Note: the PDK is modified. The flow below ran on ASAP7 with modified .lib files, in which the cells' delays, pin capacitances and power were randomly rescaled. The results are therefore not those of the original ASAP7. The other PDK files (.lef, .gds, wire RC) are unchanged.

$ cat src/rtl/alu_pwr_seq_if.sv
// Requester-side handshake and status bundle for the ALU power/isolation sequencer.
interface alu_pwr_seq_if;
  logic       op_req;
  logic       alu_busy;
  logic       sleep_req;
  logic       op_grant;
  logic       alu_pwr_en;
  logic       iso_en;
  logic       alu_rst_n;
  logic [2:0] pwr_state;
  logic [7:0] pwr_up_cnt;

  modport master (
    output op_req, alu_busy, sleep_req,
    input  op_grant, alu_pwr_en, iso_en, alu_rst_n, pwr_state, pwr_up_cnt
  );

  modport slave (
    input  op_req, alu_busy, sleep_req,
    output op_grant, alu_pwr_en, iso_en, alu_rst_n, pwr_state, pwr_up_cnt
  );
endinterface

$ cat src/rtl/alu_pwr_seq.sv
// Power/isolation sequencer for the power-gated ALU: orders rail, reset and clamp,
// grants issue only in ON and auto-gates after an idle timeout.
module alu_pwr_seq #(
  parameter int unsigned IDLE_TIMEOUT = 16,
  parameter int unsigned PWR_DLY      = 4,
  parameter int unsigned RST_DLY      = 2,
  parameter int unsigned ISO_DLY      = 2
) (
  input  logic          clk,
  input  logic          rst,
  alu_pwr_seq_if.slave  bus
);

  typedef enum logic [2:0] {
    OFF     = 3'd0,
    PWR_UP  = 3'd1,
    RST_REL = 3'd2,
    ON      = 3'd3,
    ISO     = 3'd4
  } state_t;

  localparam logic [7:0] IDLE_LAST = 8'(IDLE_TIMEOUT - 1);
  localparam logic [7:0] PWR_LD    = 8'(PWR_DLY - 1);
  localparam logic [7:0] RST_LD    = 8'(RST_DLY - 1);
  localparam logic [7:0] ISO_LD    = 8'(ISO_DLY - 1);

  state_t     state;
  state_t     nxt;
  logic [7:0] dly_cnt;
  logic [7:0] idle_cnt;
  logic       idle;

  assign idle         = !bus.op_req && !bus.alu_busy && !bus.sleep_req;
  assign bus.op_grant = (state == ON) && !bus.sleep_req;

  always_comb begin
    nxt = state;
    case (state)
      OFF:     if (bus.op_req && !bus.sleep_req) nxt = PWR_UP;
      PWR_UP:  if (dly_cnt == '0) nxt = RST_REL;
      RST_REL: if (dly_cnt == '0) nxt = ON;
      ON: begin
        if (bus.sleep_req && !bus.alu_busy)    nxt = ISO;
        else if (idle && idle_cnt == IDLE_LAST) nxt = ISO;
      end
      ISO:     if (dly_cnt == '0) nxt = OFF;
      default: nxt = OFF;
    endcase
  end

  // Moore outputs are registered from the next state so they change on the same
  // edge as the state register and never glitch.
  always_ff @(posedge clk) begin
    if (rst) begin
      state          <= OFF;
      dly_cnt        <= '0;
      idle_cnt       <= '0;
      bus.pwr_up_cnt <= '0;
      bus.pwr_state  <= '0;
      bus.alu_pwr_en <= 1'b0;
      bus.iso_en     <= 1'b1;
      bus.alu_rst_n  <= 1'b0;
    end else begin
      state         <= nxt;
      bus.pwr_state <= nxt;

      case (nxt)
        PWR_UP:  {bus.alu_pwr_en, bus.iso_en, bus.alu_rst_n} <= 3'b110;
        RST_REL: {bus.alu_pwr_en, bus.iso_en, bus.alu_rst_n} <= 3'b111;
        ON:      {bus.alu_pwr_en, bus.iso_en, bus.alu_rst_n} <= 3'b101;
        ISO:     {bus.alu_pwr_en, bus.iso_en, bus.alu_rst_n} <= 3'b111;
        default: {bus.alu_pwr_en, bus.iso_en, bus.alu_rst_n} <= 3'b010;
      endcase

      if (nxt != state) begin
        case (nxt)
          PWR_UP:  dly_cnt <= PWR_LD;
          RST_REL: dly_cnt <= RST_LD;
          ISO:     dly_cnt <= ISO_LD;
          default: dly_cnt <= '0;
        endcase
      end else if (dly_cnt != '0) begin
        dly_cnt <= dly_cnt - 8'd1;
      end

      if (state != ON || nxt != ON || !idle) idle_cnt <= '0;
      else                                   idle_cnt <= idle_cnt + 8'd1;

      if (state == RST_REL && nxt == ON && bus.pwr_up_cnt != 8'hFF)
        bus.pwr_up_cnt <= bus.pwr_up_cnt + 8'd1;
    end
  end

endmodule

$ cat src/flat_wrapper.sv
// flat-port wrapper written by rule: the top's interface ports become plain ports
module alu_pwr_seq_flat 
#(
  parameter int unsigned IDLE_TIMEOUT = 16,
  parameter int unsigned PWR_DLY      = 4,
  parameter int unsigned RST_DLY      = 2,
  parameter int unsigned ISO_DLY      = 2
)
  (clk, rst, bus_op_req, bus_alu_busy, bus_sleep_req, bus_op_grant, bus_alu_pwr_en, bus_iso_en, bus_alu_rst_n, bus_pwr_state, bus_pwr_up_cnt);
  alu_pwr_seq_if bus_i ();
  input  logic clk;
  input  logic rst;
  input wire logic [$bits(bus_i.op_req)-1:0] bus_op_req;
  input wire logic [$bits(bus_i.alu_busy)-1:0] bus_alu_busy;
  input wire logic [$bits(bus_i.sleep_req)-1:0] bus_sleep_req;
  output wire logic [$bits(bus_i.op_grant)-1:0] bus_op_grant;
  output wire logic [$bits(bus_i.alu_pwr_en)-1:0] bus_alu_pwr_en;
  output wire logic [$bits(bus_i.iso_en)-1:0] bus_iso_en;
  output wire logic [$bits(bus_i.alu_rst_n)-1:0] bus_alu_rst_n;
  output wire logic [$bits(bus_i.pwr_state)-1:0] bus_pwr_state;
  output wire logic [$bits(bus_i.pwr_up_cnt)-1:0] bus_pwr_up_cnt;
  assign bus_i.op_req = bus_op_req;
  assign bus_i.alu_busy = bus_alu_busy;
  assign bus_i.sleep_req = bus_sleep_req;
  assign bus_op_grant = bus_i.op_grant;
  assign bus_alu_pwr_en = bus_i.alu_pwr_en;
  assign bus_iso_en = bus_i.iso_en;
  assign bus_alu_rst_n = bus_i.alu_rst_n;
  assign bus_pwr_state = bus_i.pwr_state;
  assign bus_pwr_up_cnt = bus_i.pwr_up_cnt;
  alu_pwr_seq #(.IDLE_TIMEOUT(IDLE_TIMEOUT), .PWR_DLY(PWR_DLY), .RST_DLY(RST_DLY), .ISO_DLY(ISO_DLY)) u_core (.clk(clk), .rst(rst), .bus(bus_i));
endmodule
$ cat config.mk
export PLATFORM = asap7
export DESIGN_NAME = alu_pwr_seq_flat
export DESIGN_NICKNAME = d
export VERILOG_FILES = /design/src/rtl/alu_pwr_seq_if.sv /design/src/rtl/alu_pwr_seq.sv /design/src/flat_wrapper.sv
export SDC_FILE = /design/constraint.sdc
export NUM_CORES = 1
export LEC_CHECK = 0
export BC_NLDM_LIB_FILES = /design/modified/asap7sc7p5t_AO_RVT_FF_nldm_211120.lib /design/modified/asap7sc7p5t_INVBUF_RVT_FF_nldm_220122.lib /design/modified/asap7sc7p5t_OA_RVT_FF_nldm_211120.lib /design/modified/asap7sc7p5t_SIMPLE_RVT_FF_nldm_211120.lib /design/modified/asap7sc7p5t_SEQ_RVT_FF_nldm_220123.lib
export BUFFER_PORTS_ARGS = -buffer_cell BUFx2_ASAP7_75t_R
export CORE_ASPECT_RATIO = 0.8
export CORE_UTILIZATION = 50
export CORNER = BC
export DETAILED_ROUTE_END_ITERATION = 6
export PLACE_DENSITY = 0.83
export RECOVER_POWER = 25
export SYNTH_ARGS = -nofsm -noshare
export SYNTH_HDL_FRONTEND = slang
export SYNTH_SLANG_ARGS = --single-unit
$ cat constraint.sdc
# times in ps, capacitances in fF
create_clock -name clk -period 260 [get_ports clk]
set_input_delay 52 -clock clk [delete_from_list [all_inputs] [get_ports clk]]
set_output_delay 52 -clock clk [all_outputs]
set_load 3 [all_outputs]
$ cat asap7_excerpts/config.mk
# Some lines of asap7/config.mk
# The design's config.mk overrides what is set with ?=.
export DONT_USE_CELLS          = *x1p*_ASAP7* *xp*_ASAP7*
export DONT_USE_CELLS          += SDF* ICG*
export MIN_ROUTING_LAYER       ?= M2
export MIN_CLK_ROUTING_LAYER   ?= M4
export MAX_ROUTING_LAYER       ?= M7
$ cat asap7_excerpts/tech.lef
# Some lines of asap7/lef/asap7_tech_1x_201209.lef
LAYER M1
  TYPE ROUTING ;
  DIRECTION VERTICAL ;
  PITCH 0.036 ;
  WIDTH 0.018 ;
END M1
LAYER M2
  TYPE ROUTING ;
  DIRECTION HORIZONTAL ;
  WIDTH 0.018 ;
  PITCH 0.045 0.036 ;
END M2
LAYER M3
  TYPE ROUTING ;
  DIRECTION VERTICAL ;
  PITCH 0.036 ;
  WIDTH 0.018 ;
END M3
LAYER M4
  TYPE ROUTING ;
  DIRECTION HORIZONTAL ;
  PITCH 0.048 ;
  WIDTH 0.024 ;
END M4
LAYER M5
  TYPE ROUTING ;
  DIRECTION VERTICAL ;
  PITCH 0.048 ;
  WIDTH 0.024 ;
END M5
LAYER M6
  TYPE ROUTING ;
  DIRECTION HORIZONTAL ;
  PITCH 0.064 ;
  WIDTH 0.032 ;
END M6
LAYER M7
  TYPE ROUTING ;
  DIRECTION VERTICAL ;
  PITCH 0.064 ;
  WIDTH 0.032 ;
  TYPE ROUTING ;
  DIRECTION VERTICAL ;
END M7
# Some lines of asap7/lef/asap7sc7p5t_28_R_1x_220121a.lef
SITE asap7sc7p5t
  CLASS CORE ;
  SIZE 0.054 BY 0.270 ;
END asap7sc7p5t
$ cat asap7_excerpts/setRC.tcl
# Some lines of asap7/setRC.tcl
# kohm/um and fF/um, for estimates until the routed wires are extracted.
set_layer_rc -layer M2 -resistance 4.62311E-02 -capacitance 1.84542E-01
set_layer_rc -layer M3 -resistance 3.63251E-02 -capacitance 1.53955E-01
set_layer_rc -layer M4 -resistance 2.03083E-02 -capacitance 1.89434E-01
set_layer_rc -layer M5 -resistance 1.93005E-02 -capacitance 1.71593E-01
set_layer_rc -layer M6 -resistance 1.18619E-02 -capacitance 1.76146E-01
set_layer_rc -layer M7 -resistance 1.25311E-02 -capacitance 1.47030E-01
set_wire_rc -signal -resistance 3.23151E-02 -capacitance 1.73323E-01
set_wire_rc -clock -resistance 5.13971E-02 -capacitance 1.44549E-01
$ cat asap7_excerpts/modified/cells.lib
/* modified .lib (not the original values) */
/* An excerpt, not the whole library; the values are the modified ones that the flow read. Cells:
   for some kinds of gate, the type with the most total area after synthesis of the first run. It
   also covers part of the worst setup path after layout of the first run. Delay tables are given
   for some arcs of that path, cut to the rows and columns near its slews and loads. Further tables
   are examples, with their first few index points only. Units and nominal conditions, the same in
   each file, are given once. Everything else is left out. */
/* /design/modified/asap7sc7p5t_AO_RVT_FF_nldm_211120.lib (modified) */
library (asap7sc7p5t_AO_RVT_FF_nldm_211120) {
  delay_model : table_lookup;
  capacitive_load_unit (1,ff);
  leakage_power_unit : "1pW";
  time_unit : "1ps";
  voltage_unit : "1V";
  nom_voltage : 0.77;
  lu_table_template (delay_template_7x7_x1) {
    variable_1 : input_net_transition;
    variable_2 : total_output_net_capacitance;
  }
  cell (AOI21x1_ASAP7_75t_R) {
    area : 0.11664;
    leakage_power () {
      value : 98.567;
    }
    pin (Y) {
      direction : output;
      function : "(!A1 * !B) + (!A2 * !B)";
      timing () {
        related_pin : "A1";
        timing_sense : negative_unate;
        timing_type : combinational;
        cell_rise (delay_template_7x7_x1) {
          index_1 ("5, 10");
          index_2 ("0.36, 0.72, 1.44");
          values ( \
            "5.43101, 6.37398, 8.17066", \
            "6.2866, 7.33489, 9.1627" \
          );
        }
      }
    }
    pin (A1) {
      direction : input;
      capacitance : 1.31418;
      rise_capacitance : 1.29668;
      fall_capacitance : 1.31418;
    }
    pin (A2) {
      direction : input;
      capacitance : 1.15516;
      rise_capacitance : 1.15417;
      fall_capacitance : 1.15516;
    }
    pin (B) {
      direction : input;
      capacitance : 1.31612;
      rise_capacitance : 1.31612;
      fall_capacitance : 1.31348;
    }
  }
}
/* /design/modified/asap7sc7p5t_INVBUF_RVT_FF_nldm_220122.lib (modified) */
library (asap7sc7p5t_INVBUF_RVT_FF_nldm_211120) {
  lu_table_template (delay_template_7x7_x1) {
    variable_1 : input_net_transition;
    variable_2 : total_output_net_capacitance;
  }
  power_lut_template (power_template_7x7_x1) {
    variable_1 : input_transition_time;
    variable_2 : total_output_net_capacitance;
  }
  cell (BUFx3_ASAP7_75t_R) {
    area : 0.08748;
    leakage_power () {
      value : 125.246;
    }
    pin (Y) {
      direction : output;
      function : "A";
      timing () {
        related_pin : "A";
        timing_sense : positive_unate;
        timing_type : combinational;
        cell_rise (delay_template_7x7_x1) {
          index_1 ("5, 10");
          index_2 ("1.44, 2.88");
          values ( \
            "11.1351, 12.7399", \
            "12.6027, 14.1865" \
          );
        }
      }
    }
    pin (A) {
      direction : input;
      capacitance : 0.839151;
      rise_capacitance : 0.838973;
      fall_capacitance : 0.839151;
    }
  }
  cell (INVx1_ASAP7_75t_R) {
    area : 0.04374;
    leakage_power () {
      value : 53.8167;
    }
    pin (Y) {
      direction : output;
      function : "!A";
      timing () {
        related_pin : "A";
        timing_sense : negative_unate;
        timing_type : combinational;
        cell_rise (delay_template_7x7_x1) {
          index_1 ("5, 10, 20");
          index_2 ("0.72, 1.44, 2.88");
          values ( \
            "4.11845, 5.68443, 8.75088", \
            "5.29046, 7.01793, 10.0706", \
            "6.94907, 9.24368, 12.8594" \
          );
        }
      }
      internal_power () {
        related_pin : "A";
        rise_power (power_template_7x7_x1) {
          index_1 ("5, 10, 20");
          index_2 ("0.72, 1.44");
          values ( \
            "0.159236, 0.163999", \
            "0.153317, 0.156183", \
            "0.155385, 0.156505" \
          );
        }
      }
    }
    pin (A) {
      direction : input;
      capacitance : 0.615344;
      rise_capacitance : 0.61531;
      fall_capacitance : 0.615344;
    }
  }
}
/* /design/modified/asap7sc7p5t_OA_RVT_FF_nldm_211120.lib (modified) */
library (asap7sc7p5t_OA_RVT_FF_nldm_211120) {
  lu_table_template (delay_template_7x7_x1) {
    variable_1 : input_net_transition;
    variable_2 : total_output_net_capacitance;
  }
  cell (OA211x2_ASAP7_75t_R) {
    area : 0.11664;
    pin (Y) {
      direction : output;
      function : "(A1 * B * C) + (A2 * B * C)";
      timing () {
        related_pin : "A1";
        timing_sense : positive_unate;
        timing_type : combinational;
        cell_fall (delay_template_7x7_x1) {
          index_1 ("5, 10");
          index_2 ("2.88, 5.76");
          values ( \
            "29.4002, 34.7183", \
            "30.6302, 35.9442" \
          );
        }
      }
    }
    pin (A1) {
      direction : input;
      capacitance : 0.454579;
      rise_capacitance : 0.450777;
      fall_capacitance : 0.454579;
    }
    pin (A2) {
      direction : input;
      capacitance : 0.479152;
      rise_capacitance : 0.478856;
      fall_capacitance : 0.479152;
    }
    pin (B) {
      direction : input;
      capacitance : 0.367094;
      rise_capacitance : 0.367094;
      fall_capacitance : 0.361444;
    }
    pin (C) {
      direction : input;
      capacitance : 0.375699;
      rise_capacitance : 0.375699;
      fall_capacitance : 0.368879;
    }
  }
  cell (OAI21x1_ASAP7_75t_R) {
    area : 0.11664;
    leakage_power () {
      value : 92.4903;
    }
    pin (Y) {
      direction : output;
      function : "(!A1 * !A2) + (!B)";
    }
    pin (A1) {
      direction : input;
      capacitance : 1.04094;
      rise_capacitance : 1.04094;
      fall_capacitance : 1.02893;
    }
    pin (A2) {
      direction : input;
      capacitance : 0.906293;
      rise_capacitance : 0.905192;
      fall_capacitance : 0.906293;
    }
    pin (B) {
      direction : input;
      capacitance : 1.15827;
      rise_capacitance : 1.15775;
      fall_capacitance : 1.15827;
    }
  }
}
/* /design/modified/asap7sc7p5t_SIMPLE_RVT_FF_nldm_211120.lib (modified) */
library (asap7sc7p5t_SIMPLE_RVT_FF_nldm_250407) {
  lu_table_template (delay_template_7x7) {
    variable_1 : input_net_transition;
    variable_2 : total_output_net_capacitance;
  }
  power_lut_template (power_template_7x7) {
    variable_1 : input_transition_time;
    variable_2 : total_output_net_capacitance;
  }
  cell (AND3x1_ASAP7_75t_R) {
    area : 0.08748;
    cell_leakage_power : 103.817;
    leakage_power () {
      value : 103.817;
    }
    pin (Y) {
      direction : output;
      function : "(A * B * C)";
      timing () {
        related_pin : "C";
        timing_sense : positive_unate;
        timing_type : combinational;
        cell_fall (delay_template_7x7) {
          index_1 ("20, 40, 80");
          index_2 ("2.88, 5.76");
          values ( \
            "23.0343, 30.2807", \
            "27.4918, 34.813", \
            "33.6225, 40.9565" \
          );
        }
      }
      internal_power () {
        related_pin : "C";
        rise_power (power_template_7x7) {
          index_1 ("5, 10");
          index_2 ("0.72, 1.44");
          values ( \
            "0.34764, 0.357081", \
            "0.337389, 0.346728" \
          );
        }
      }
    }
    pin (A) {
      direction : input;
      capacitance : 0.836252;
      rise_capacitance : 0.8351;
      fall_capacitance : 0.836252;
    }
    pin (B) {
      direction : input;
      capacitance : 0.783932;
      rise_capacitance : 0.783932;
      fall_capacitance : 0.769633;
    }
    pin (C) {
      direction : input;
      capacitance : 0.826134;
      rise_capacitance : 0.826134;
      fall_capacitance : 0.810852;
    }
  }
  cell (AND3x4_ASAP7_75t_R) {
    area : 0.20412;
    pin (Y) {
      direction : output;
      function : "(A * B * C)";
      timing () {
        related_pin : "B";
        timing_sense : positive_unate;
        timing_type : combinational;
        cell_fall (delay_template_7x7) {
          index_1 ("20, 40, 80");
          index_2 ("2.88, 5.76, 11.52");
          values ( \
            "25.3716, 28.0324, 32.4409", \
            "31.8601, 34.5865, 39.0513", \
            "41.2574, 44.215, 48.9147" \
          );
        }
      }
    }
    pin (A) {
      direction : input;
      capacitance : 1.38913;
      rise_capacitance : 1.38653;
      fall_capacitance : 1.38913;
    }
    pin (B) {
      direction : input;
      capacitance : 1.33211;
      rise_capacitance : 1.33211;
      fall_capacitance : 1.29079;
    }
    pin (C) {
      direction : input;
      capacitance : 1.37752;
      rise_capacitance : 1.37752;
      fall_capacitance : 1.33478;
    }
  }
  cell (MAJx2_ASAP7_75t_R) {
    area : 0.13122;
    cell_leakage_power : 121.792;
    leakage_power () {
      value : 121.792;
    }
    pin (Y) {
      direction : output;
      function : "(A * B) + (A * C) + (B * C)";
      timing () {
        related_pin : "A";
        timing_sense : positive_unate;
        timing_type : combinational;
        cell_rise (delay_template_7x7) {
          index_1 ("5, 10");
          index_2 ("1.44, 2.88");
          values ( \
            "12.8943, 14.8892", \
            "14.0149, 16.0068" \
          );
        }
      }
    }
    pin (A) {
      direction : input;
      capacitance : 0.7393;
      rise_capacitance : 0.7393;
      fall_capacitance : 0.738957;
    }
    pin (B) {
      direction : input;
      capacitance : 1.40078;
      rise_capacitance : 1.38841;
      fall_capacitance : 1.40078;
    }
    pin (C) {
      direction : input;
      capacitance : 1.20631;
      rise_capacitance : 1.20345;
      fall_capacitance : 1.20631;
    }
  }
  cell (NAND2x1_ASAP7_75t_R) {
    area : 0.08748;
    cell_leakage_power : 134.362;
    leakage_power () {
      value : 134.362;
    }
    pin (Y) {
      direction : output;
      function : "(!A) + (!B)";
      timing () {
        related_pin : "A";
        timing_sense : negative_unate;
        timing_type : combinational;
        cell_rise (delay_template_7x7) {
          index_1 ("5, 10, 20");
          index_2 ("0.72, 1.44");
          values ( \
            "8.29779, 10.4402", \
            "10.0516, 12.2068", \
            "13.1549, 15.7193" \
          );
        }
      }
    }
    pin (A) {
      direction : input;
      capacitance : 1.38109;
      rise_capacitance : 1.38109;
      fall_capacitance : 1.338;
    }
    pin (B) {
      direction : input;
      capacitance : 1.3831;
      rise_capacitance : 1.38104;
      fall_capacitance : 1.3831;
    }
  }
  cell (NOR2x1_ASAP7_75t_R) {
    area : 0.08748;
    cell_leakage_power : 72.9379;
    leakage_power () {
      value : 72.9379;
    }
    pin (Y) {
      direction : output;
      function : "(!A * !B)";
      timing () {
        related_pin : "A";
        timing_sense : negative_unate;
        timing_type : combinational;
        cell_rise (delay_template_7x7) {
          index_1 ("5, 10, 20");
          index_2 ("0.72, 1.44, 2.88");
          values ( \
            "5.90341, 7.54702, 10.7617", \
            "6.96379, 8.65986, 11.8906", \
            "8.3299, 10.3521, 13.942" \
          );
        }
      }
    }
    pin (A) {
      direction : input;
      capacitance : 1.28554;
      rise_capacitance : 1.24225;
      fall_capacitance : 1.28554;
    }
    pin (B) {
      direction : input;
      capacitance : 1.30294;
      rise_capacitance : 1.30294;
      fall_capacitance : 1.30063;
    }
  }
  cell (OR2x2_ASAP7_75t_R) {
    area : 0.08748;
    cell_leakage_power : 178.354;
    leakage_power () {
      value : 178.354;
    }
    pin (Y) {
      direction : output;
      function : "(A) + (B)";
    }
    pin (A) {
      direction : input;
      capacitance : 0.614307;
      rise_capacitance : 0.600817;
      fall_capacitance : 0.614307;
    }
    pin (B) {
      direction : input;
      capacitance : 0.612085;
      rise_capacitance : 0.612085;
      fall_capacitance : 0.611474;
    }
  }
  cell (OR4x2_ASAP7_75t_R) {
    area : 0.11664;
    pin (Y) {
      direction : output;
      function : "(A) + (B) + (C) + (D)";
      timing () {
        related_pin : "C";
        timing_sense : positive_unate;
        timing_type : combinational;
        cell_fall (delay_template_7x7) {
          index_1 ("10, 20, 40");
          index_2 ("1.44, 2.88, 5.76");
          values ( \
            "36.849, 40.6164, 46.6481", \
            "38.8378, 42.6037, 48.6355", \
            "42.7215, 46.4948, 52.5364" \
          );
        }
      }
    }
    pin (A) {
      direction : input;
      capacitance : 0.70294;
      rise_capacitance : 0.70294;
      fall_capacitance : 0.701711;
    }
    pin (B) {
      direction : input;
      capacitance : 0.656948;
      rise_capacitance : 0.644432;
      fall_capacitance : 0.656948;
    }
    pin (C) {
      direction : input;
      capacitance : 0.654501;
      rise_capacitance : 0.641451;
      fall_capacitance : 0.654501;
    }
    pin (D) {
      direction : input;
      capacitance : 0.673795;
      rise_capacitance : 0.659134;
      fall_capacitance : 0.673795;
    }
  }
  cell (XNOR2x2_ASAP7_75t_R) {
    area : 0.16038;
    cell_leakage_power : 253.159;
    leakage_power () {
      value : 253.159;
    }
    pin (Y) {
      direction : output;
      function : "(A * B) + (!A * !B)";
      timing () {
        related_pin : "A";
        timing_sense : non_unate;
        timing_type : combinational;
        cell_rise (delay_template_7x7) {
          index_1 ("5, 10");
          index_2 ("1.44, 2.88");
          values ( \
            "26.1265, 28.9834", \
            "27.5823, 30.446" \
          );
        }
      }
    }
    pin (A) {
      direction : input;
      capacitance : 1.12553;
      rise_capacitance : 1.11886;
      fall_capacitance : 1.12553;
    }
    pin (B) {
      direction : input;
      capacitance : 1.05491;
      rise_capacitance : 1.05491;
      fall_capacitance : 0.954946;
    }
  }
}
/* /design/modified/asap7sc7p5t_SEQ_RVT_FF_nldm_220123.lib (modified) */
library (asap7sc7p5t_SEQ_RVT_FF_nldm_220123) {
  lu_table_template (delay_template_7x7) {
    variable_1 : input_net_transition;
    variable_2 : total_output_net_capacitance;
  }
  power_lut_template (passive_power_template_7x1) {
    variable_1 : input_transition_time;
  }
  cell (DFFHQNx1_ASAP7_75t_R) {
    area : 0.2916;
    leakage_power () {
      value : 171.796;
    }
    pin (QN) {
      direction : output;
      function : "IQN";
      timing () {
        related_pin : "CLK";
        timing_sense : non_unate;
        timing_type : rising_edge;
        cell_fall (delay_template_7x7) {
          index_1 ("10, 20, 40, 80");
          index_2 ("1.44, 2.88");
          values ( \
            "43.661, 50.4211", \
            "46.8387, 53.5917", \
            "51.4265, 58.178", \
            "57.48, 64.2277" \
          );
        }
      }
    }
    pin (CLK) {
      direction : input;
      capacitance : 0.52201;
      rise_capacitance : 0.517449;
      fall_capacitance : 0.52201;
      internal_power () {
        when : "(!D * !QN)";
        fall_power (passive_power_template_7x1) {
          index_1 ("5, 10");
          values ( \
            "0.729938, 0.724046" \
          );
        }
      }
    }
    pin (D) {
      direction : input;
      capacitance : 0.62135;
      rise_capacitance : 0.62135;
      fall_capacitance : 0.619256;
    }
    ff (IQN,IQNN) {
      clocked_on : "CLK";
      next_state : "!D";
    }
  }
}
Results with the modified .lib:
# After elaboration in Yosys (flattened, before gate mapping)
# Cells that the tools add are included.
dict set report totals {
  register_bits 30
  latchBits 0
  mem_bits_rw 0
  rom_bits 0
  in_bits 5
  out_inout_bits 15
  n_memories 0
}
dict set report classes {
  n_addsub 3
  mul 0
  div_mod_pow 0
  magnitude_cmp 0
  n_eq_ne 13
  shift 0
  mux 13
  bitwise 0
  n_reduce_logical 22
}
# operator count
set ops {}
lappend ops {{$mux 3} 6}
lappend ops {{$add 8x1->8 const B} 2}
lappend ops {{$mux 8} 2}
lappend ops {{$pmux 3 s5} 1}
lappend ops {{$eq 3x2->1 const B} 4}
lappend ops {{$eq 8x4->1 const B} 1}
lappend ops {{$logic_and 1x1->1} 8}
lappend ops {{$logic_not 8->1} 1}
lappend ops {{$ne 8x8->1 const B} 1}
lappend ops {{$reduce_bool 8->1} 1}
lappend ops {{$sub 8x1->8 const B} 1}
lappend ops {{$eq 3x1->1 const B} 2}
lappend ops {{$eq 3x3->1 const B} 2}
lappend ops {{$ne 3x2->1 const B} 2}
lappend ops {{$logic_not 1->1} 4}
lappend ops {{$pmux 2 s2} 1}
lappend ops {{$reduce_or 2->1} 2}
lappend ops {{$reduce_or 4->1} 1}
lappend ops {{$logic_not 3->1} 1}
lappend ops {{$mux 1} 3}
lappend ops {{$ne 3x3->1} 1}
lappend ops {{$reduce_or 3->1} 1}
lappend ops {{$logic_or 1x1->1} 2}
lappend ops {{$reduce_bool 2->1} 1}

# Longest topological paths before layout
# Gate-level depths: netlist of the first run.
dict set report logic_depth {
  ltp_word 11
  ltp_mapped 8
  mapped_depth_nobuf 6
}

# Worst setup path before layout of the first run
# Ideal clock, no wire load.
dict set report synth_timing {
  kind {reg-to-reg}
  start {register u_core.idle_cnt[0]}
  end {register u_core.dly_cnt[1]}
  setup_time_ps 17.4
  arrival_ps 260.4
  t_required_ps 242.6
  path_slack_ps -17.8
  path_stages_with_launch 8
  path_buffers 1
  cell_sequence {DFFHQNx1 -> OR4x2 -> OR5x1 -> AND3x2 -> OA211x2 -> NAND2x1 -> OA211x2 -> BUFx3}
}
dict set report synth_between {
  elab_chain_cells 9
  elab_cells_between_ends 13
  classes_between {eq/ne (5); mux (5); reduce/logical (3)}
}
# element line
set synth_lines {}
lappend synth_lines {{start, declared} alu_pwr_seq.sv:30} ;# logic [7:0] idle_cnt;
lappend synth_lines {{start signal, assigned} alu_pwr_seq.sv:87} ;# else idle_cnt <= idle_cnt + 8'd1;
lappend synth_lines {{$eq 8x4->1 (*)} alu_pwr_seq.sv:44} ;# else if (idle && idle_cnt == IDLE_LAST) nxt = ISO;
lappend synth_lines {{$logic_and 1x1->1 (*)} alu_pwr_seq.sv:44}
lappend synth_lines {{$mux 3 (*)} alu_pwr_seq.sv:44}
lappend synth_lines {{$mux 3 (*)} alu_pwr_seq.sv:43} ;# if (bus.sleep_req && !bus.alu_busy) nxt = ISO;
lappend synth_lines {{$pmux 3 s5 (*)} alu_pwr_seq.sv:38} ;# case (state)
lappend synth_lines {{$eq 3x2->1 or $eq 3x3->1 (tied branches)} alu_pwr_seq.sv:76} ;# case (nxt)
lappend synth_lines {{$reduce_or 2->1 (no line)} n/a}
lappend synth_lines {{$pmux 2 s2} alu_pwr_seq.sv:76}
lappend synth_lines {{$mux 8} alu_pwr_seq.sv:75} ;# if (nxt != state) begin
lappend synth_lines {{end signal, assigned} alu_pwr_seq.sv:83} ;# dly_cnt <= dly_cnt - 8'd1;
lappend synth_lines {{end, declared} alu_pwr_seq.sv:29} ;# logic [7:0] dly_cnt;
# Mark *: on every way between the ends. The rest lies on a longest branch, timed or not.
# A chain may end at the register's enable or synchronous reset.

# Worst setup path in the final report of the first run
dict set report layout_timing {
  start {register u_core.idle_cnt[2]}
  end {register u_core.dly_cnt[7]}
}
dict set report layout_between {
  elab_chain_cells 7
  elab_cells_between_ends 8
  classes_between {eq/ne (2); mux (4); reduce/logical (2)}
}
# element line
set layout_lines {}
lappend layout_lines {{$eq 8x4->1 (*)} alu_pwr_seq.sv:44}
lappend layout_lines {{$logic_and 1x1->1 (*)} alu_pwr_seq.sv:44}
lappend layout_lines {{$mux 3 (*)} alu_pwr_seq.sv:44}
lappend layout_lines {{$mux 3 (*)} alu_pwr_seq.sv:43}
lappend layout_lines {{$pmux 3 s5 (*)} alu_pwr_seq.sv:38}
lappend layout_lines {{$ne 3x3->1 (*)} alu_pwr_seq.sv:75}
lappend layout_lines {{$mux 8 or $reduce_bool 2->1 (tied branches)} n/a}
# Marked as above.

# The excerpt's cells in the synthesized netlist of the first run
# lib_cell count area_um2
set synth_cell_usage {}
lappend synth_cell_usage {DFFHQNx1 30 8.748}
lappend synth_cell_usage {AND3x1 18 1.575}
lappend synth_cell_usage {INVx1 22 0.962}
lappend synth_cell_usage {NAND2x1 10 0.875}
lappend synth_cell_usage {NOR2x1 9 0.787}
lappend synth_cell_usage {AOI21x1 5 0.583}
lappend synth_cell_usage {OAI21x1 5 0.583}
lappend synth_cell_usage {OR2x2 6 0.525}
lappend synth_cell_usage {XNOR2x2 3 0.481}
lappend synth_cell_usage {OA211x2 4 0.467}
lappend synth_cell_usage {BUFx3 2 0.175}
lappend synth_cell_usage {MAJx2 1 0.131}
lappend synth_cell_usage {OR4x2 1 0.117}
lappend synth_cell_usage {{other types (18)} 49 5.118}
lappend synth_cell_usage {{all cells} 165 21.126}

# Slew, load and delay along the final worst setup path of the first run
# Loads are pin plus wire capacitance. Wire resistance can move a delay away from a plain table lookup.
dict set report layout_path_start {
  kind {reg-to-reg}
  launch_clk_at_ps 36.5
}
# lib_cell pins edges input_wire_delay_ps in_slew_ps output_load_fF arc_delay_ps
set layout_arcs {}
lappend layout_arcs {DFFHQNx1 {CLK -> QN} {rise -> fall} 0.0 21.7 2.82 53.6}
lappend layout_arcs {OR4x2 {C -> Y} {fall -> fall} 0.1 28.9 1.84 41.6}
lappend layout_arcs {OR5x1 {A -> Y} {fall -> fall} 0.2 15.1 3.34 42.2}
lappend layout_arcs {AND3x4 {B -> Y} {fall -> fall} 0.3 29.4 1.73 27.3}
lappend layout_arcs {OA211x2 {A1 -> Y} {fall -> fall} 0.1 7.9 4.05 32.1}
lappend layout_arcs {AND3x1 {C -> Y} {fall -> fall} 0.3 21.3 4.79 27.8}
lappend layout_arcs {AND2x2 {A -> Y} {fall -> fall} 0.7 29.3 0.72 22.6}
dict set report layout_capture {
  arrival_ps 285.5
  t_required_ps 296.2
  path_slack_ps 10.8
}

Results with the modified .lib:
==> flow_metrics.env, run 1 <==
export IMPL_dr_pass1_iters=3
export IMPL_tritoncts="done"
export IMPL_dr_wl_m4_um=19
export IMPL_p_sw_uw=186
export IMPL_clockRootBuffer="BUFx2"
export IMPL_antennaDiodeCount=0
export IMPL_p_leak_uw=0.0218
export IMPL_routedWlPerCell_um=1.42
export IMPL_cp_required_ps=296
export IMPL_startpoint_type="register"
export IMPL_core_area_um2=41.0
export IMPL_nets=203
export IMPL_gp_congestion=0.494
export IMPL_cts_htree_levels=2
export IMPL_worstSkewPairLatency_ps=37
export IMPL_min_path_type="input pin to register"
export IMPL_final_util_pct=61.3
export IMPL_report_final_slew_viol_count=0
export IMPL_synthSimpleGateAreaFrac_pct=32.6
export IMPL_cp_max_fo=6
export IMPL_grt_use_total_pct=6.24
export IMPL_cts_sinks=30
export IMPL_portBuffers=19
export IMPL_syn2layout_area_growth_pct=19.0
export IMPL_synth_sequential_area_ratio_pct=41.4
export IMPL_critPathSlowestCell="DFFHQNx1"
export IMPL_grt_pass1_vias=1478
export IMPL_vias_per_cell=6.14
export IMPL_grt_max_degree=11
export IMPL_synth_main_ff_cell="DFFHQNx1"
export IMPL_clockBufferDepth=2
export IMPL_synth_area_top_cells="DFFHQNx1 41%, AND3x1 7.5%, AND2x2 4.6%"
export IMPL_synth_top_area_cell="DFFHQNx1"
export IMPL_path_clk_slew_ps=23
export IMPL_synth_seq_cells=30
export IMPL_finalSetupViolCount=0
export IMPL_yosysWarnings=1
export IMPL_cts_hold_buffers=0
export IMPL_arrival_ps=285
export IMPL_power_density_mw_per_mm2=21100
export IMPL_fin_tns_setup_ps=0
export IMPL_wl_m3_um=176
export IMPL_final_hold_violation_count=0
export IMPL_combPwrFrac_pct=35.8
export IMPL_start_util_pct=51.5
export IMPL_synth_most_common_cell="DFFHQNx1"
export IMPL_syn_avg_cell_area_um2=0.128
export IMPL_drive_gt1_share_pct=39.2
export IMPL_max_slew_margin_rel_pct=87.0
export IMPL_period_needed_ps=249
export IMPL_fmax_ghz=4.01
export IMPL_grt_pass1_wl_um=586
export IMPL_nFillCells=204
export IMPL_die_area_um2=72.4
export IMPL_synthDominantCellAreaShare_pct=41.4
export IMPL_power_frac_clock_pct=23.5
export IMPL_drt_iter0_markers=17
export IMPL_synth_compound_area_share_pct=13.3
export IMPL_cts_made_buffers=5
export IMPL_synth_async_reset_ratio_pct=0
export IMPL_synth_xor_area_share_pct=4.55
export IMPL_slowest_delay_ps=54
export IMPL_grt_overflow=0
export IMPL_synth_fa_ha_area_share_pct=0.621
export IMPL_wl_um=343
export IMPL_path_cells="OR4x2 > OR5x1 > AND3x4 > OA211x2 > AND3x1 > AND2x2"
export IMPL_critPathBufInv=0
export IMPL_io_pins=20
export IMPL_fp_dieH_um=7.81
export IMPL_synth_comb_area_leader="simple AND/OR/NAND/NOR gates"
export IMPL_drc=0
export IMPL_cts_repair_resized=0
export IMPL_fp_row_count=21
export IMPL_ant_nets=0
export IMPL_dp_hpwl_um=272
export IMPL_final_setup_skew_ps=2.93
export IMPL_synthesis_nets=170
export IMPL_path_delay_family="simple AND/OR/NAND/NOR gates"
export IMPL_power_frac_seq_pct=40.8
export IMPL_period_share_pct=95.9
export IMPL_p_int_uw=344
export IMPL_p_total_uw=530
export IMPL_vdd_drop_max_mv=6.07
export IMPL_syn_inst=165
export IMPL_setup_worst_path_class="register to register"
export IMPL_num_vias=1479
export IMPL_synth_distinct_cells=31
export IMPL_crit_path_end_kind="register"
export IMPL_status="completed"
export IMPL_cap_viol_max_count=0
export IMPL_wl_m2_um=134
export IMPL_tightest_slew_ps=41.5
export IMPL_swShare_pct=35.1
export IMPL_die_x_um=9.27
export IMPL_synth_area_um2=21.1
export IMPL_synthTopCellsByCount="30 x DFFHQNx1, 22 x INVx1, 18 x AND3x1, 11 x AND2x2, 10 x NAND2x1"
export IMPL_post_cts_setup_buffer_count=0
export IMPL_grt_setup_unrepaired="false"
==> registers in the layout (all words and copies together), names as in the netlist <==
signal                 flops
u_core.bus.alu_pwr_en      1
u_core.bus.alu_rst_n       1
u_core.bus.iso_en          1
u_core.bus.pwr_state       3
u_core.bus.pwr_up_cnt      8
u_core.dly_cnt             8
u_core.idle_cnt            8
==> power by group through the flow <==
stage                     logic (uW)  registers, uW  clock network [uW]
after floorplan                  149            225                   0
after global placement           186            223                   0
after detailed placement         189            224                   0
after CTS                        189            216                 126
after global routing             196            217                 129
final                            189            216                 124
==> worst register-to-register path: cells and delay by family (launching register included) <==
kind / cells / stage delay [ps]
and+or+nand+nor: 5 / 163
AOI/OAI and AO/OA: 1 / 32
DFF: 1 / 54
==> path summary, 6_finish.rpt <==
path | cells past startpoint | slack, ps | start | to
max | 6 | 11 | u_core.idle_cnt[2] | u_core.dly_cnt[7]
min | 2 | 30 | rst | u_core.bus.pwr_up_cnt[0]
max reg2reg | 6 | 11 | u_core.idle_cnt[2] | u_core.dly_cnt[7]
min reg2reg | 1 | 48 | u_core.bus.pwr_up_cnt[0] | u_core.bus.pwr_up_cnt[0]
==> metrics by stage <==
step	worst slack, ps	std cells	hold WS [ps]	area (um2)
final	10.8	241	29.8	25.2
after global routing	5.95	241	29.5	25.2
after CTS	11.7	241	30.2	25.2
after detailed placement	9.59	233	47.0	24.4
after global placement	14.4	233	46.9	24.4
after floorplan	-15.3	165	45.2	21.2
==> logic make-up after synthesis <==
group,Yosys count
AO/OA/AOI/OAI,25
AND/OR/NAND/NOR,74
XOR/XNOR,6
flip-flops,30
adder cells (fa/ha/maj),1
buffers and inverters,29
==> placed cells by master, fill, tap and decap left out, types with 4 or more instances in the layout <==
master    Yosys  routed
OAI21x1       5       5
INVx1        22      22
OA211x2       4       4
DFFHQNx1     30      30
BUFx2         2      24
BUFx3         2      12
NOR2x1        9       9
AND3x1       18      18
AO21x1        6       6
AND2x2       11      11
NAND2x1      10      10
AOI21x1       5       5
OR2x2         6       6
==> routing by layer <==
metal	vias up	part of all wire [%]	global-route usage [%]
M3	67	51	13.5
M1	618	-	-
M2	770	39	12.3
M6	0	0	0
M4	24	5.5	2.34
M7	-	0	0
M5	0	3.8	2.28
==> cell type report <==
type / instances / area, um2 / area share, %
clock buffers: 7 / 0.656 / 2.61
clock inverters: 1 / 0.0875 / 0.348
inverters: 24 / 1.08 / 4.29
multi-input cells: 106 / 10.9 / 43.4
flip-flops and latches: 30 / 8.75 / 34.8
well taps: 42 / 1.22 / 4.87
repair buffers: 31 / 2.43 / 9.68
Power figures use the tool's default switching activity.
==> run 2, diff against run 1 <==
--- a/config.mk
+++ b/config.mk
@@ -10,6 +10,7 @@
 export CORE_ASPECT_RATIO = 0.8
 export CORE_UTILIZATION = 50
 export CORNER = BC
+export CTS_BUF_LIST = BUFx4_ASAP7_75t_R BUFx8_ASAP7_75t_R
 export DETAILED_ROUTE_END_ITERATION = 6
 export PLACE_DENSITY = 0.83
 export RECOVER_POWER = 25
Results with the modified .lib:
==> flow_metrics.env, run 2 (synthesis results as in run 1) <==
export IMPL_cts_made_buffers=5
export IMPL_syn2layout_area_growth_pct=19.0
export IMPL_period_share_pct=96.0
export IMPL_grt_overflow=0
export IMPL_die_area_um2=72.4
export IMPL_grt_setup_unrepaired="false"
export IMPL_report_final_slew_viol_count=0
export IMPL_dp_hpwl_um=272
export IMPL_tightest_slew_ps=41.9
export IMPL_top_regs="u_core.bus.pwr_up_cnt (8), u_core.dly_cnt (8), u_core.idle_cnt (8)"
export IMPL_die_x_um=9.27
export IMPL_whs_ps=29.6
export IMPL_status="completed"
export IMPL_cap_viol_max_count=0
export IMPL_cts_htree_levels=2
export IMPL_num_vias=1482
export IMPL_core_area_um2=41.0
export IMPL_cts_hold_buffers=0
export IMPL_max_slew_margin_rel_pct=86.9
export IMPL_cp_max_fo=6
export IMPL_fp_dieH_um=7.81
export IMPL_portBuffers=19
export IMPL_cts_sinks=30
export IMPL_finalSetupViolCount=0
export IMPL_clockBufferDepth=2
export IMPL_drive_gt1_share_pct=39.2
export IMPL_vdd_drop_max_mv=6.78
export IMPL_period_needed_ps=250
export IMPL_grt_pass1_vias=1469
export IMPL_start_util_pct=51.5
export IMPL_gp_congestion=0.494
export IMPL_post_cts_setup_buffer_count=0
export IMPL_final_setup_skew_ps=2.05
export IMPL_tritoncts="done"
export IMPL_arrival_ps=286
export IMPL_nets=203
export IMPL_startpoint_type="register"
export IMPL_fin_ws_ps=10.4
export IMPL_power_density_mw_per_mm2=21000
export IMPL_grt_pass1_wl_um=587
export IMPL_grt_use_total_pct=6.25
export IMPL_path_clk_slew_ps=15
export IMPL_cp_required_ps=297
export IMPL_min_path_type="input pin to register"
export IMPL_vias_per_cell=6.15
export IMPL_wl_um=345
export IMPL_final_hold_violation_count=0
export IMPL_worstSkewPairLatency_ps=40
export IMPL_layout_commonest_cell="DFFHQNx1"
export IMPL_fp_row_count=21
export IMPL_routedWlPerCell_um=1.43
export IMPL_antennaDiodeCount=0
export IMPL_io_pins=20
export IMPL_grt_max_degree=11
export IMPL_fmax_ghz=4.01
export IMPL_ant_nets=0
export IMPL_dr_pass1_iters=3
export IMPL_p_leak_uw=0.0219
export IMPL_clockRootBuffer="BUFx4"
export IMPL_cts_repair_resized=0
export IMPL_setup_worst_path_class="register to register"
export IMPL_place_worst_setup_slack_ps=9.59
export IMPL_layout_common_cells="30 x DFFHQNx1, 22 x INVx1, 19 x BUFx2"
export IMPL_drc=0
export IMPL_crit_path_end_kind="register"
export IMPL_drt_iter0_markers=31
==> run 2: cell count changes in the layout (fill, tap and decap cells not counted) <==
cell / change
INVx3: +2
BUFx6f: -2
BUFx2: -5
BUFx4: +5
==> run 2: metal layers <==
| layer | track usage [%] | wire length [um] | vias up | share of wire, % |
|---|---|---|---|---|
| M6 | 0 | 0 | 0 | 0 |
| M2 | 12.5 | 140 | 785 | 41 |
| M7 | 0 | 0 | - | 0 |
| M3 | 13.4 | 176 | 56 | 51 |
| M4 | 2.51 | 15 | 23 | 4.3 |
| M1 | - | - | 618 | - |
| M5 | 2.10 | 13 | 0 | 3.8 |
==> run 2: metrics by stage <==
step / instances / cell area [um2] / power [uW] / TNS, ps / util [%]
after floorplan: 165 / 21.2 / 375 / -25.7 / -
after global placement: 233 / 24.4 / 409 / 0 / 59.5
after detailed placement: 233 / 24.4 / 413 / 0 / 59.5
after CTS: 241 / 25.2 / 531 / 0 / 61.3
after global routing: 241 / 25.2 / 543 / 0 / 61.3
final: 241 / 25.2 / 529 / 0 / 61.3
==> run 2: worst paths after layout <==
path / slack, ps / endpoint / cells past startpoint / from
worst min register to register: 47 / u_core.bus.pwr_up_cnt[0] / 1 / u_core.bus.pwr_up_cnt[0]
worst min-delay path: 30 / u_core.bus.pwr_up_cnt[0] / 2 / rst
worst max register to register: 10 / u_core.dly_cnt[7] / 6 / u_core.idle_cnt[2]
worst max-delay path: 10 / u_core.dly_cnt[7] / 6 / u_core.idle_cnt[2]
==> run 2: layout make-up <==
type,instances,area (um2)
clock inverter,3,0.233
inverter,24,1.08
fill,204,15.9
sequential,30,8.75
multi-input combinational,106,10.9
clock buffer,5,0.510
timing repair buffer,31,2.43
tap,42,1.22
==> run 2: power by group <==
group	internal, uW	switching [uW]
Combinational	82.2	107
Clock	54.8	67.9
Sequential	205	11.9
Total	342	187
==> run 2: critical path, cell delays in order, from the launching register on <==
cell,delay [ps]
DFFHQNx1,52
OR4x2,42
OR5x1,42
AND3x4,27
OA211x2,32
AND3x1,28
AND2x2,23
==> run 3, diff against run 2 <==
--- a/config.mk
+++ b/config.mk
@@ -8,11 +8,11 @@
 export BC_NLDM_LIB_FILES = /design/modified/asap7sc7p5t_AO_RVT_FF_nldm_211120.lib /design/modified/asap7sc7p5t_INVBUF_RVT_FF_nldm_220122.lib /design/modified/asap7sc7p5t_OA_RVT_FF_nldm_211120.lib /design/modified/asap7sc7p5t_SIMPLE_RVT_FF_nldm_211120.lib /design/modified/asap7sc7p5t_SEQ_RVT_FF_nldm_220123.lib
 export BUFFER_PORTS_ARGS = -buffer_cell BUFx2_ASAP7_75t_R
 export CORE_ASPECT_RATIO = 0.8
-export CORE_UTILIZATION = 50
+export CORE_UTILIZATION = 45
 export CORNER = BC
 export CTS_BUF_LIST = BUFx4_ASAP7_75t_R BUFx8_ASAP7_75t_R
 export DETAILED_ROUTE_END_ITERATION = 6
-export PLACE_DENSITY = 0.83
+export PLACE_DENSITY = 0.76
 export RECOVER_POWER = 25
 export SYNTH_ARGS = -nofsm -noshare
 export SYNTH_HDL_FRONTEND = slang
Results with the modified .lib:
==> flow_metrics.env, run 3 (synthesis results as in run 1) <==
export IMPL_final_setup_skew_ps=2.35
export IMPL_dr_pass1_iters=2
export IMPL_nets=203
export IMPL_setup_worst_path_class="register to register"
export IMPL_min_path_type="input pin to register"
export IMPL_clockRootBuffer="BUFx4"
export IMPL_p_total_uw=544
export IMPL_report_final_slew_viol_count=0
export IMPL_fp_row_count=22
export IMPL_cts_sinks=30
export IMPL_drive_gt1_share_pct=39.2
export IMPL_tritoncts="done"
export IMPL_cp_max_fo=6
export IMPL_power_frac_seq_pct=39.9
export IMPL_power_density_mw_per_mm2=21500
export IMPL_layout_common_cells="30 x DFFHQNx1, 22 x INVx1, 19 x BUFx2"
export IMPL_final_cells=243
export IMPL_layout_commonest_cell="DFFHQNx1"
export IMPL_cts_made_buffers=5
export IMPL_wl_m3_um=165
export IMPL_grt_setup_unrepaired="false"
export IMPL_start_util_pct=46.7
export IMPL_grt_use_total_pct=5.63
export IMPL_syn2layout_area_growth_pct=19.9
export IMPL_grt_overflow=0
export IMPL_finalSetupViolCount=0
export IMPL_final_hold_violation_count=0
export IMPL_grt_pass1_wl_um=571
export IMPL_swShare_pct=34.1
export IMPL_power_frac_clock_pct=25.3
export IMPL_routedWlPerCell_um=1.38
export IMPL_reg2reg_to="u_core.dly_cnt[2]"
export IMPL_drc=0
export IMPL_dp_hpwl_um=263
export IMPL_arrival_ps=285
export IMPL_core_area_um2=45.2
export IMPL_combPwrFrac_pct=34.8
export IMPL_post_cts_setup_buffer_count=0
export IMPL_p_int_uw=359
export IMPL_holdPathStages=2
export IMPL_die_x_um=9.66
export IMPL_dpl_cell_count=235
export IMPL_clockBufferDepth=2
export IMPL_fmax_ghz=4.02
export IMPL_min_to="u_core.bus.pwr_up_cnt[2]"
export IMPL_reg2reg_from="u_core.idle_cnt[2]"
export IMPL_r2r_setup_slack_ps=11
export IMPL_ant_nets=0
export IMPL_worstSkewPairLatency_ps=40
export IMPL_crit_path_end_kind="register"
export IMPL_wl_um=336
export IMPL_period_needed_ps=249
export IMPL_io_pins=20
export IMPL_antennaDiodeCount=0
export IMPL_path_clk_slew_ps=15
export IMPL_dr_wl_m4_um=24
export IMPL_num_vias=1470
export IMPL_drt_iter0_markers=11
export IMPL_p_sw_uw=186
export IMPL_cts_hold_buffers=0
export IMPL_max_slew_margin_rel_pct=86.6
export IMPL_period_share_pct=95.6
export IMPL_vdd_drop_max_mv=6.21
export IMPL_p_leak_uw=0.0219
export IMPL_reg2regPathDepth=6
export IMPL_portBuffers=19
export IMPL_cts_repair_resized=0
export IMPL_wl_m2_um=134
export IMPL_die_area_um2=78.5
export IMPL_cap_viol_max_count=0
export IMPL_grt_pass1_vias=1475
export IMPL_gp_congestion=0.502
export IMPL_top_regs="u_core.bus.pwr_up_cnt (8), u_core.dly_cnt (8), u_core.idle_cnt (8)"
export IMPL_fp_dieH_um=8.13
export IMPL_vias_per_cell=6.05
export IMPL_status="completed"
export IMPL_hp_start="rst"
export IMPL_startpoint_type="register"
export IMPL_grt_max_degree=11
export IMPL_tightest_slew_ps=42.7
export IMPL_cts_htree_levels=2
export IMPL_cp_required_ps=297
run 3: how the worst max path moves through the flow:
stage	start	to	slack, ps
after global routing	u_core.idle_cnt[2]	u_core.dly_cnt[7]	7
after floorplan	u_core.idle_cnt[0]	u_core.dly_cnt[1]	-15
after global placement	u_core.idle_cnt[2]	u_core.dly_cnt[6]	14
final	u_core.idle_cnt[2]	u_core.dly_cnt[2]	11
after detailed placement	u_core.idle_cnt[2]	u_core.dly_cnt[2]	11
after CTS	u_core.idle_cnt[2]	u_core.dly_cnt[2]	12
run 3: final cells by class:
class	instances	area, um2
Tap cell	44	1.28
Multi-Input combinational cell	106	10.9
Timing Repair Buffer	31	2.43
Sequential cell	30	8.75
Clock inverter	2	0.175
Inverter	24	1.08
Fill cell	241	19.9
Clock buffer	6	0.685
run 3: metrics by stage:
stage | area, um2 | setup TNS, ps | hold slack [ps] | worst slack, ps | utilization, %
6_report | 25.3 | 0 | 28.8 | 11.4 | 56.0
5_1_grt | 25.3 | 0 | 29.0 | 6.64 | 56.0
4_1_cts | 25.3 | 0 | 29.0 | 11.8 | 56.0
3_5_place_dp | 24.5 | 0 | 47.7 | 11.3 | 54.1
3_3_place_gp | 24.5 | 0 | 46.8 | 14.2 | 54.1
2_1_floorplan | 21.2 | -25.7 | 45.2 | -15.3 | -
run 3: worst max-delay path, stage by stage (launching register included):
cell      delay [ps]
DFFHQNx1          51
OR4x2             41
OR5x1             42
AND3x4            27
OA211x2           32
AND3x1            28
AND2x2            23
run 3: routing by layer:
| layer | global-route usage, % | part of all wire (%) |
|---|---|---|
| M7 | 0 | 0 |
| M6 | 0 | 0 |
| M5 | 2.12 | 3.3 |
| M4 | 2.32 | 7.1 |
| M3 | 11.2 | 49 |
| M2 | 11.9 | 40 |
run 3: power by group through the flow:
stage	Combinational [uW]	Sequential, uW	Clock, uW
finish	189	217	138
global route	196	218	144
CTS	189	217	140
detailed placement	188	223	0
global placement	187	223	0
floorplan	149	225	0
